File: config.mk
export PLATFORM = asap7
export DESIGN_NAME = tx_frame_reader
export DESIGN_NICKNAME = d
export VERILOG_FILES = /design/src/rtl/tx_frame_reader.sv
export SDC_FILE = /design/constraint.sdc
export NUM_CORES = 1
export LEC_CHECK = 0
export ABC_CLOCK_PERIOD_IN_PS = 1240
export BUFFER_PORTS_ARGS = -buffer_cell BUFx2_ASAP7_75t_R
export CAP_MARGIN = 20
export CORE_ASPECT_RATIO = 1.5
export CORE_MARGIN = 1
export CORE_UTILIZATION = 40
export CORNER = TC
export DETAILED_ROUTE_END_ITERATION = 10
export GPL_TIMING_DRIVEN = 1
export PLACE_DENSITY = 0.67
export SYNTH_ARGS = -nofsm -noshare
export SYNTH_HDL_FRONTEND = slang
export SYNTH_SLANG_ARGS = --single-unit
File: constraint.sdc
# times in ps, capacitances in fF
create_clock -name clk -period 1240 [get_ports clk]
set_input_delay 248 -clock clk [delete_from_list [all_inputs] [get_ports clk]]
set_output_delay 248 -clock clk [all_outputs]
set_load 1 [all_outputs]
File: src/rtl/tx_frame_reader.sv
// tx_frame_reader: streams whole frames from the TX packet buffer to the
// 10G MAC and hands back the committed read address for buffer reclaim.
module tx_frame_reader #(
  parameter int MAX_LEN = 1536
) (
  input  logic        clk,
  input  logic        reset,
  input  logic [9:0]  commited_wr_addr,
  output logic [9:0]  rd_addr,
  input  logic [63:0] rd_data,
  output logic [63:0] tx_data,
  output logic [7:0]  tx_keep,
  output logic        tx_last,
  output logic        tx_valid,
  input  logic        tx_ack,
  output logic [9:0]  commited_rd_addr,
  output logic        bad_len
);

  typedef enum logic [2:0] {
    IDLE,
    HDR,
    FIRST,
    WAIT_ACK,
    STREAM
  } state_t;

  state_t state;
  state_t state_nxt;

  logic [9:0]  rd_ptr;
  logic [2:0]  len_lo;
  logic [13:0] nwords;
  logic [13:0] widx;

  logic [15:0] hdr_len;
  logic [13:0] hdr_n;
  logic [9:0]  pending;
  logic        hdr_bad;
  logic        frame_end;
  logic [7:0]  mask;
  logic [9:0]  end_ptr;

  assign hdr_len = rd_data[15:0];
  assign hdr_n   = 14'(({1'b0, hdr_len} + 17'd7) >> 3);
  assign pending = commited_wr_addr - rd_ptr;

  // A frame that does not fit in what is committed is treated as corrupt.
  assign hdr_bad = (hdr_len == 16'd0)
                || ({16'd0, hdr_len} > 32'(MAX_LEN))
                || (({1'b0, hdr_n} + 15'd1) > {5'd0, pending});

  assign mask = (len_lo == 3'd0) ? 8'hFF
              : ((8'd1 << len_lo) - 8'd1);

  assign end_ptr = rd_ptr + 10'd1 + nwords[9:0];

  assign frame_end = tx_last
                  && (((state == WAIT_ACK) && tx_ack)
                   || (state == STREAM));

  always_ff @(posedge clk) begin
    if (reset) begin
      state <= IDLE;
    end else begin
      state <= state_nxt;
    end
  end

  always_comb begin
    state_nxt = state;
    unique case (state)
      IDLE: begin
        if (pending != 10'd0) state_nxt = HDR;
      end
      HDR: begin
        state_nxt = hdr_bad ? IDLE : FIRST;
      end
      FIRST: begin
        state_nxt = WAIT_ACK;
      end
      WAIT_ACK: begin
        if (tx_ack) begin
          state_nxt = (nwords == 14'd1) ? IDLE : STREAM;
        end
      end
      STREAM: begin
        if (tx_last) state_nxt = IDLE;
      end
      default: state_nxt = IDLE;
    endcase
  end

  // Buffer reads run one word ahead of tx_data.
  always_comb begin
    rd_addr = rd_ptr;
    unique case (state)
      HDR:      rd_addr = rd_ptr + 10'd1;
      FIRST:    rd_addr = rd_ptr + 10'd2;
      WAIT_ACK: rd_addr = rd_ptr + (tx_ack ? 10'd3 : 10'd2);
      STREAM:   rd_addr = rd_ptr + widx[9:0] + 10'd3;
      default:  rd_addr = rd_ptr;
    endcase
  end

  always_ff @(posedge clk) begin
    if (reset) begin
      rd_ptr           <= '0;
      len_lo           <= '0;
      nwords           <= '0;
      widx             <= '0;
      tx_data          <= '0;
      tx_keep          <= '0;
      tx_last          <= 1'b0;
      tx_valid         <= 1'b0;
      commited_rd_addr <= '0;
      bad_len          <= 1'b0;
    end else begin
      bad_len <= 1'b0;
      unique case (state)
        HDR: begin
          len_lo <= hdr_len[2:0];
          nwords <= hdr_n;
          if (hdr_bad) begin
            bad_len          <= 1'b1;
            rd_ptr           <= commited_wr_addr;
            commited_rd_addr <= commited_wr_addr;
          end
        end
        FIRST: begin
          tx_data  <= rd_data;
          tx_valid <= 1'b1;
          widx     <= '0;
          if (nwords == 14'd1) begin
            tx_last <= 1'b1;
            tx_keep <= mask;
          end
        end
        WAIT_ACK: begin
          if (tx_ack && (nwords != 14'd1)) begin
            tx_data <= rd_data;
            widx    <= 14'd1;
            if (nwords == 14'd2) begin
              tx_last <= 1'b1;
              tx_keep <= mask;
            end
          end
        end
        STREAM: begin
          if (!tx_last) begin
            tx_data <= rd_data;
            widx    <= widx + 14'd1;
            if ((widx + 14'd2) == nwords) begin
              tx_last <= 1'b1;
              tx_keep <= mask;
            end
          end
        end
        default: ;
      endcase
      if (frame_end) begin
        tx_valid         <= 1'b0;
        tx_last          <= 1'b0;
        tx_keep          <= '0;
        rd_ptr           <= end_ptr;
        commited_rd_addr <= end_ptr;
      end
    end
  end

endmodule

==> tab_implementation.tex, run 1 <==
\begin{tabular}{lr}
\hline
Metric & Value \\
\hline
\multicolumn{2}{l}{\textbf{Global route}} \\
First-pass GRT wire length & about 4400 µm \\
Sum of overflow across all layers after global routing & 0 \\
Via count of the first global-routing pass & about 8,600 \\
All-layer global routing usage & 8.953\% \\
GRT M4 Usage & 3.376\% \\
Busiest layer in global routing & M3 \\
Maximum number of pins on one net before global-route repair & slightly above 90 \\
M3 global-route usage & a little under a fifth \\
M2 capacity usage during global routing & about 18\% \\
\multicolumn{2}{l}{\textbf{Synth}} \\
Post-synth ARST share & 0\% \\
Area fraction of the dominant cell type after synthesis & around 28\% \\
Register bit count reported by yosys & about 120 \\
Count of distinct cell types in the synthesized netlist & 45 \\
Syn nets & 1,078 \\
Mapped Cells & roughly 990 \\
Warning count from the yosys run & 1 \\
Cell type contributing the most total cell area after synthesis & DFFHQNx1 \\
Top\_reg\_cell synth & DFFHQNx1 \\
Sequential fraction of the synthesis area & about 28\% \\
Dominant cell by count in the synthesized netlist & INVx1 \\
Commonest cells in the netlist & INVx1 (125), DFFHQNx1 (119), OA211x2 (89), OR2x2 (87), BUFx2 (69) \\
Largest cells by area after synthesis & DFFHQNx1 (28\%), XNOR2x2 (8.9\%), OA211x2 (8.5\%), OR2x2 (6.2\%), XOR2x2 (4.7\%) \\
Synth Cell Area & around 120 µm² \\
Mean post-synth cell area & between 0.1 and 0.15 µm² \\
\multicolumn{2}{l}{\textbf{Clocking}} \\
Insertion delay to the later sink of the worst-skew pair & slightly below 80 ps \\
\# hold bufs at CTS & 0 \\
Master cell of the clock root buffer & BUFx8 \\
H-tree depth & 4 \\
CTS tree & done \\
TritonCTS buffer count & 17 \\
Total clock sinks & between 100 and 150 \\
Count of instances resized after the clock tree is built & 0 \\
Post-CTS clock slew at the launch and capture registers of the worst setup and hold paths & about 13 ps \\
Max clock buf depth & 2 \\
Post-CTS repair timing setup buffer count & 0 \\
\multicolumn{2}{l}{\textbf{Pwr}} \\
VDD IR-drop max & slightly above 0.9 mV \\
Net switching power & 93.44 µW \\
Portion of total power attributed to combinational logic & between 15 and 20\% \\
Sequential group share of total power & about a third \\
Total power density per cell area & between 2000 and 3000 mW/mm² \\
Switching share of total power & about 25\% \\
Int Power & 284.0 µW \\
Total design power & about 380 µW \\
Leakage & about 140 nW \\
Proportion of power drawn by the clock network & 51.4\% \\
\multicolumn{2}{l}{\textbf{Critical path}} \\
Critical Path Source Type & flop \\
CP Cell Sequence & AND2x2 -> OR2x2 -> FAx1 -> FAx1 -> INVx1 -> FAx1 -> INVx1 -> FAx1 -> INVx1 -> FAx1 -> INVx1 -> AO32x1 -> XNOR2x2 -> OA222x2 -> OAI21x1 -> AO21x1 -> BUFx2 \\
Slowest stage delay, CP & approximately 120 ps \\
Reg2reg setup slack & 598 ps \\
WS Path Type & reg -> out \\
Timing startpoint of the critical path & rd\_ptr[0] \\
Slowest CP cell & DFFHQNx1 \\
Beginning of the worst register-to-register path & rd\_ptr[0] \\
WP data required & between 900 and 1000 ps \\
Critical path destination & rd\_addr[9] \\
Highest net fanout along the worst path & 18 \\
Number of cells on the worst reg-to-reg path & 14 \\
End of the worst register-to-register path & rd\_ptr[9] \\
Worst endpoint data arrival time & approximately 600 ps \\
CP dominant cell by count & FAx1 \\
Element type at the critical path end & output port \\
\multicolumn{2}{l}{\textbf{Worst hold path}} \\
Worst min-delay path class & reg -> reg \\
\multicolumn{2}{l}{\textbf{STA}} \\
Number of pins exceeding their max-slew limit in the final report & 0 \\
Final period utilization & a little over two thirds \\
Total Neg Setup Slack & 0 ps \\
Setup-violating endpoint count in the final report & 0 \\
Unrepaired setup endpoints after global routing & no \\
Final min period & between 800 and 900 ps \\
Clock tree skew after final layout & roughly 6.6 ps \\
Slew HR & between 20\% and 30\% \\
Final hold slack & between 50 and 60 ps \\
Worst Max-Slew Pin Slew & between 200 and 250 ps \\
Timing-limited maximum frequency & 1156 MHz \\
Final-report hold violation count & 0 \\
\multicolumn{2}{l}{\textbf{Cells and area}} \\
Number of diodes & 0 \\
Share of post-route cells with drive strength above 1 & between 50\% and 60\% \\
Flip-flop and latch area & about 35 µm² \\
Final layout net count & 1,193 \\
Post-synthesis to final-layout area growth & 16.12\% \\
Fill cells & roughly 1,600 \\
Combined area of the multi-input logic cells & approximately 77 µm² \\
\multicolumn{2}{l}{\textbf{Drt}} \\
Routed length on M4 & about 270 µm \\
1st-pass router iterations & 4 \\
M2 routed wirelength after detailed routing & 997 µm \\
Detailed-route wire length per cell & between 2 and 2.5 µm \\
DRC violation count after routing & 0 \\
Antenna Violating Nets Remaining & 0 \\
Total wirelength of the detailed-routed design & 2838 µm \\
Vias per inst & roughly 7 \\
Wire length on M3 & 1442 µm \\
Vias after detailed routing & 9,110 \\
Count of routing violations after the opening detailed-route iteration & 190 \\
\multicolumn{2}{l}{\textbf{Floorplan}} \\
Height of the die & about 23 µm \\
Die width & 16.31 µm \\
Die ar. & $\sim$380 µm² \\
Core Footprint & a little over 300 µm² \\
IO Pins & 172 \\
Initial standard-cell utilization of the core & 40.40\% \\
Cell Rows & between 70 and 80 \\
\multicolumn{2}{l}{\textbf{Placed design}} \\
HPWL Detailed & 2151 µm \\
Port Buffer Count & between 150 and 200 \\
Routability cong. & 0.6028 \\
\multicolumn{2}{l}{\textbf{Run status}} \\
Run status & finished clean \\
\multicolumn{2}{l}{\textbf{Job}} \\
Max-Cap Viols & 0 \\
\hline
\end{tabular}
## flip-flops by register name, indices dropped and copies added (netlist names)
register  flops
len_lo        3
nwords       14
tx_data      64
rd_ptr       10
tx_keep       8
widx         14
bad_len       1
tx_valid      1
state         3
tx_last       1
## layout make-up
type,count,share of cell area (%)
Clock buffer,23,5.233
Clock inverter,8,0.6950
Inverter,126,3.894
Multi-Input combinational cell,667,53.76
Sequential cell,119,24.33
Tap cell,158,3.230
Timing Repair Buffer,173,8.861
## power by group through the flow
| stage | Sequential (mW) | Combinational (mW) | Clock, mW |
|---|---|---|---|
| after floorplan | 0.123 | 0.0523 | 0 |
| after global placement | 0.128 | 0.0584 | 0 |
| after detailed placement | 0.128 | 0.0587 | 0 |
| after CTS | 0.125 | 0.0589 | 0.196 |
| after global routing | 0.125 | 0.0614 | 0.200 |
| final | 0.125 | 0.0588 | 0.194 |
## kinds of logic (layout without fill, tap and decap cells)
logic type      Yosys count  after routing  share of synthesized area [%]
fa+ha+maj                24             24                          3.276
buf+inv                 203            330                          9.328
compound gates          249            249                          24.08
xor+xnor                108            108                          14.15
flops                   119            119                          28.25
simple gates            286            286                          20.92
## worst max-delay path: cells and delay by family (launching register included)
family	cells	cell delay [ps]
buffers and inverters	5	89
AND/OR/NAND/NOR	2	68
flip-flops	1	118
AO/OA/AOI/OAI	4	101
XOR/XNOR	1	30
adder cells (fa/ha/maj)	5	131
## routing by layer
metal	vias up	share of wire (%)
M5	0	4.4
M7	-	0
M4	115	9.5
M1	3552	-
M3	533	51
M2	4910	35
M6	0	0
## metrics by stage
step | setup slack [ps] | instances | utilization, % | cell area (µm²)
detailed placement | 445.8 | 1243 | 44.13 | 134.2
finish | 375.1 | 1274 | 46.91 | 142.7
CTS | 373.9 | 1274 | 46.91 | 142.7
global placement | 448.7 | 1243 | 44.13 | 134.2
global route | 349.8 | 1274 | 46.91 | 142.7
floorplan | 505.2 | 989 | - | 122.9
## how the worst min path moves through the flow
stage                    start  depth (start not counted)    endpoint  slack (ps)
finish              tx_keep[3]                          1  tx_keep[3]          59
global route        tx_keep[3]                          1  tx_keep[3]          60
CTS                 tx_keep[3]                          1  tx_keep[3]          60
detailed placement  tx_keep[3]                          1  tx_keep[3]          59
global placement    tx_keep[5]                          1  tx_keep[5]          59
floorplan           tx_keep[5]                          1  tx_keep[5]          56
## placed cells by master, fill, tap and decap left out, drive strengths merged, types with 3 or more instances in the layout
cell type	n
XNOR2	72
BUF	196
OA222	5
XOR2	36
OA211	89
AO22	5
AO21	39
DFFHQN	119
OR3	39
NOR2	35
FA	12
NAND2	34
OAI22	3
AO221	9
INV	133
OAI21	12
AOI211	10
AND2	22
OR2	87
AOI21	16
OR5	5
MAJ	12
OA22	3
OR4	13
AND3	38
AND4	9
OA21	43
Power figures use the tool's default switching activity.
==> run 2, diff against run 1 <==
--- a/config.mk
+++ b/config.mk
@@ -5,7 +5,7 @@
 export SDC_FILE = /design/constraint.sdc
 export NUM_CORES = 1
 export LEC_CHECK = 0
-export ABC_CLOCK_PERIOD_IN_PS = 1240
+export ABC_CLOCK_PERIOD_IN_PS = 900
 export BUFFER_PORTS_ARGS = -buffer_cell BUFx2_ASAP7_75t_R
 export CAP_MARGIN = 20
 export CORE_ASPECT_RATIO = 1.5
==> constraint.sdc (replaced) <==
# times in ps, capacitances in fF
create_clock -name clk -period 900 [get_ports clk]
set_input_delay 180 -clock clk [delete_from_list [all_inputs] [get_ports clk]]
set_output_delay 180 -clock clk [all_outputs]
set_load 1 [all_outputs]
==> run 2 against run 1 <==
Net effect: sequential power is 37% higher; flip-flop and latch count stayed put; global-route usage hardly changed; via count is 0.37% lower; worst hold slack better by 1.1 ps; clock skew is 0.36 ps lower; critical path depth stayed put; total power is 37% higher; combinational power is 39% higher.
==> tab_implementation.tex, run 2 (synthesized netlist as in run 1, its figures left out) <==
\begin{tabular}{lr}
\hline
Metric & Value \\
\hline
\multicolumn{2}{l}{\textbf{Drt}} \\
Count of routing violations after the opening detailed-route iteration & 182 (-4.2\%) \\
Antenna Violating Nets Remaining & 0 (unchanged) \\
Vias after detailed routing & 9,076 (-0.37\%) \\
DRC violation count after routing & 0 (unchanged) \\
Detailed-route wire length per cell & 2.226 µm (about the same) \\
Total wirelength of the detailed-routed design & 2841 µm (+0.11\%) \\
Vias per inst & 7.113 (-0.53\%) \\
1st-pass router iterations & 4 (unchanged) \\
\multicolumn{2}{l}{\textbf{STA}} \\
Final min period & just under 800 ps \\
Final period utilization & $\sim$88\% \\
Total Neg Setup Slack & 0 ps (unchanged) \\
Unrepaired setup endpoints after global routing & no \\
Setup-violating endpoint count in the final report & 0 (unchanged) \\
Final-report hold violation count & 0 (unchanged) \\
Clock tree skew after final layout & 6.286 ps (-0.3560 ps) \\
Worst-case setup margin in the final layout & 108.1 ps (-267.1 ps) \\
Timing-limited maximum frequency & between 1000 and 1500 MHz \\
Slew HR & 11.56\% (-11 points) \\
Worst Max-Slew Pin Slew & 283.0 ps (+34.86 ps) \\
Number of pins exceeding their max-slew limit in the final report & 0 (unchanged) \\
\multicolumn{2}{l}{\textbf{Critical path}} \\
Highest net fanout along the worst path & 15 (-3) \\
WS Path Type & reg -> out \\
CP dominant cell by count & FAx1 \\
Slowest stage delay, CP & 101 ps (-16 ps) \\
Reg2reg setup slack & 291 ps (-307 ps) \\
Slowest CP cell & DFFHQNx1 \\
CP Cell Sequence & XOR2x2 -> OR2x2 -> FAx1 -> FAx1 -> INVx1 -> FAx1 -> INVx1 -> FAx1 -> INVx1 -> FAx1 -> INVx1 -> AO32x1 -> XNOR2x2 -> OA222x2 -> OAI21x1 -> AO21x1 -> BUFx2 \\
Critical path buffers and inverters & 5 (unchanged) \\
End of the worst register-to-register path & rd\_ptr[9] \\
Element type at the critical path end & output port \\
Number of cells on the worst reg-to-reg path & 15 (+1) \\
Worst endpoint data arrival time & 612 ps (-5 ps) \\
Beginning of the worst register-to-register path & rd\_ptr[0] \\
Critical Path Source Type & flop \\
WP data required & 720 ps (-272 ps) \\
Crit path max-delay family & adder cells \\
\multicolumn{2}{l}{\textbf{Clocking}} \\
H-tree depth & 4 (unchanged) \\
CTS tree & done \\
Insertion delay to the later sink of the worst-skew pair & 78 ps (about the same) \\
Total clock sinks & 119 (unchanged) \\
Post-CTS clock slew at the launch and capture registers of the worst setup and hold paths & 12 ps (about the same) \\
Count of instances resized after the clock tree is built & 0 (unchanged) \\
Post-CTS repair timing setup buffer count & 0 (unchanged) \\
Master cell of the clock root buffer & BUFx8 \\
TritonCTS buffer count & 17 (unchanged) \\
Max clock buf depth & 2 (unchanged) \\
\# hold bufs at CTS & 0 (unchanged) \\
\multicolumn{2}{l}{\textbf{Worst hold path}} \\
Number of cells on the worst hold path & 1 (unchanged) \\
Hold Crit Start & tx\_keep[3] \\
End point of the worst hold path & tx\_keep[3] \\
Worst min-delay path class & reg -> reg \\
\multicolumn{2}{l}{\textbf{Cells and area}} \\
Post-synthesis to final-layout area growth & 16.07\% (about the same) \\
Final layout net count & 1,194 (+0.084\%) \\
Number of flip-flops under the largest register name & 64 (unchanged) \\
Leading cell types in the layout, fill and taps excluded & BUFx2 (172), INVx1 (123), DFFHQNx1 (119) \\
Number of diodes & 0 (unchanged) \\
Share of post-route cells with drive strength above 1 & 52.33\% (+0.085 points) \\
Top flop regs & tx\_data x64, nwords x14, widx x14 \\
Largest Register & tx\_data \\
Commonest non-fill, non-tap cell in the layout & BUFx2 \\
\multicolumn{2}{l}{\textbf{Job}} \\
Max-Cap Viols & 0 (unchanged) \\
\multicolumn{2}{l}{\textbf{Floorplan}} \\
IO Pins & 172 (unchanged) \\
Die ar. & 382.7 µm² (unchanged) \\
Height of the die & 23.46 µm (unchanged) \\
Cell Rows & 79 (unchanged) \\
Initial standard-cell utilization of the core & 40.40\% (unchanged) \\
Core Footprint & 304.1 µm² (unchanged) \\
Die width & 16.31 µm (unchanged) \\
\multicolumn{2}{l}{\textbf{Placed design}} \\
HPWL Detailed & 2140 µm (-0.55\%) \\
Routability cong. & 0.5750 (-4.6\%) \\
Port Buffer Count & 171 (unchanged) \\
Worst Setup Slack post-DPL & 188.8 ps (-256.9 ps) \\
\multicolumn{2}{l}{\textbf{Run status}} \\
Run status & finished clean \\
\multicolumn{2}{l}{\textbf{Global route}} \\
Sum of overflow across all layers after global routing & 0 (unchanged) \\
First-pass GRT wire length & 4366 µm (-0.52\%) \\
Maximum number of pins on one net before global-route repair & 93 (unchanged) \\
Via count of the first global-routing pass & 8,613 (+0.38\%) \\
All-layer global routing usage & 8.940\% (-0.014 points) \\
\multicolumn{2}{l}{\textbf{Pwr}} \\
VDD IR-drop max & 1.620 mV (+75\%) \\
Leakage & 140.5 nW (-0.11\%) \\
Total power density per cell area & 3615 mW/mm² (+37\%) \\
\hline
\end{tabular}
run 2: changes by cell type in the layout (fill, tap and decap cells not counted), sizes merged:
cell / before / now
BUF: 196 / 198
run 2: metal layers:
layer  vias up  track usage (%)  wire length (µm)
M7           -                0                 0
M5           0            3.376               138
M3         469            18.86              1439
M4         110            3.459               251
M6           0                0                 0
M1        3554                -                 -
M2        4943            17.85              1011
run 2: layout make-up:
type                    count  area, µm²
well taps                 158      4.607
multi-input cells         667      76.69
clock inverters             8      1.006
fillers                  1597      161.5
inverters                 126      5.555
flip-flops and latches    119      34.70
clock buffers              24      7.305
repair buffers            174      12.73
run 2: worst reg2reg max path, delay by kind of cell, from the launching register on:
| kind | cells | stage delay, ps |
|---|---|---|
| compound gates | 6 | 207 |
| xor+xnor | 2 | 74 |
| fa+ha+maj | 1 | 21 |
| buf+inv | 2 | 67 |
| flops | 1 | 54 |
| simple gates | 4 | 166 |
run 2: per-stage QoR:
stage | instance area (µm²) | hold slack [ps] | utilization (%) | cells | power, mW
5_1_grt | 142.6 | 61.79 | 46.89 | 1276 | 0.5275
3_3_place_gp | 134.3 | 59.10 | 44.16 | 1244 | 0.2567
2_1_floorplan | 122.9 | 56.38 | - | 989 | 0.2419
3_5_place_dp | 134.3 | 59.38 | 44.16 | 1244 | 0.2571
6_report | 142.6 | 60.10 | 46.89 | 1276 | 0.5155
4_1_cts | 142.6 | 59.56 | 46.89 | 1276 | 0.5182
run 2: worst max path at each step:
stage	from	end	cells past startpoint
finish	rd_ptr[1]	rd_addr[9]	17
global route	rd_ptr[1]	rd_addr[9]	17
CTS	rd_ptr[1]	rd_addr[9]	17
detailed placement	commited_wr_addr[1]	rd_ptr[9]	15
global placement	commited_wr_addr[1]	rd_ptr[9]	15
floorplan	rd_ptr[1]	rd_addr[9]	17
run 2: power by group:
group,internal [mW],switching (mW)
sequential,0.163,0.00864
combinational,0.0449,0.0367
clock,0.179,0.0837
total,0.386,0.129
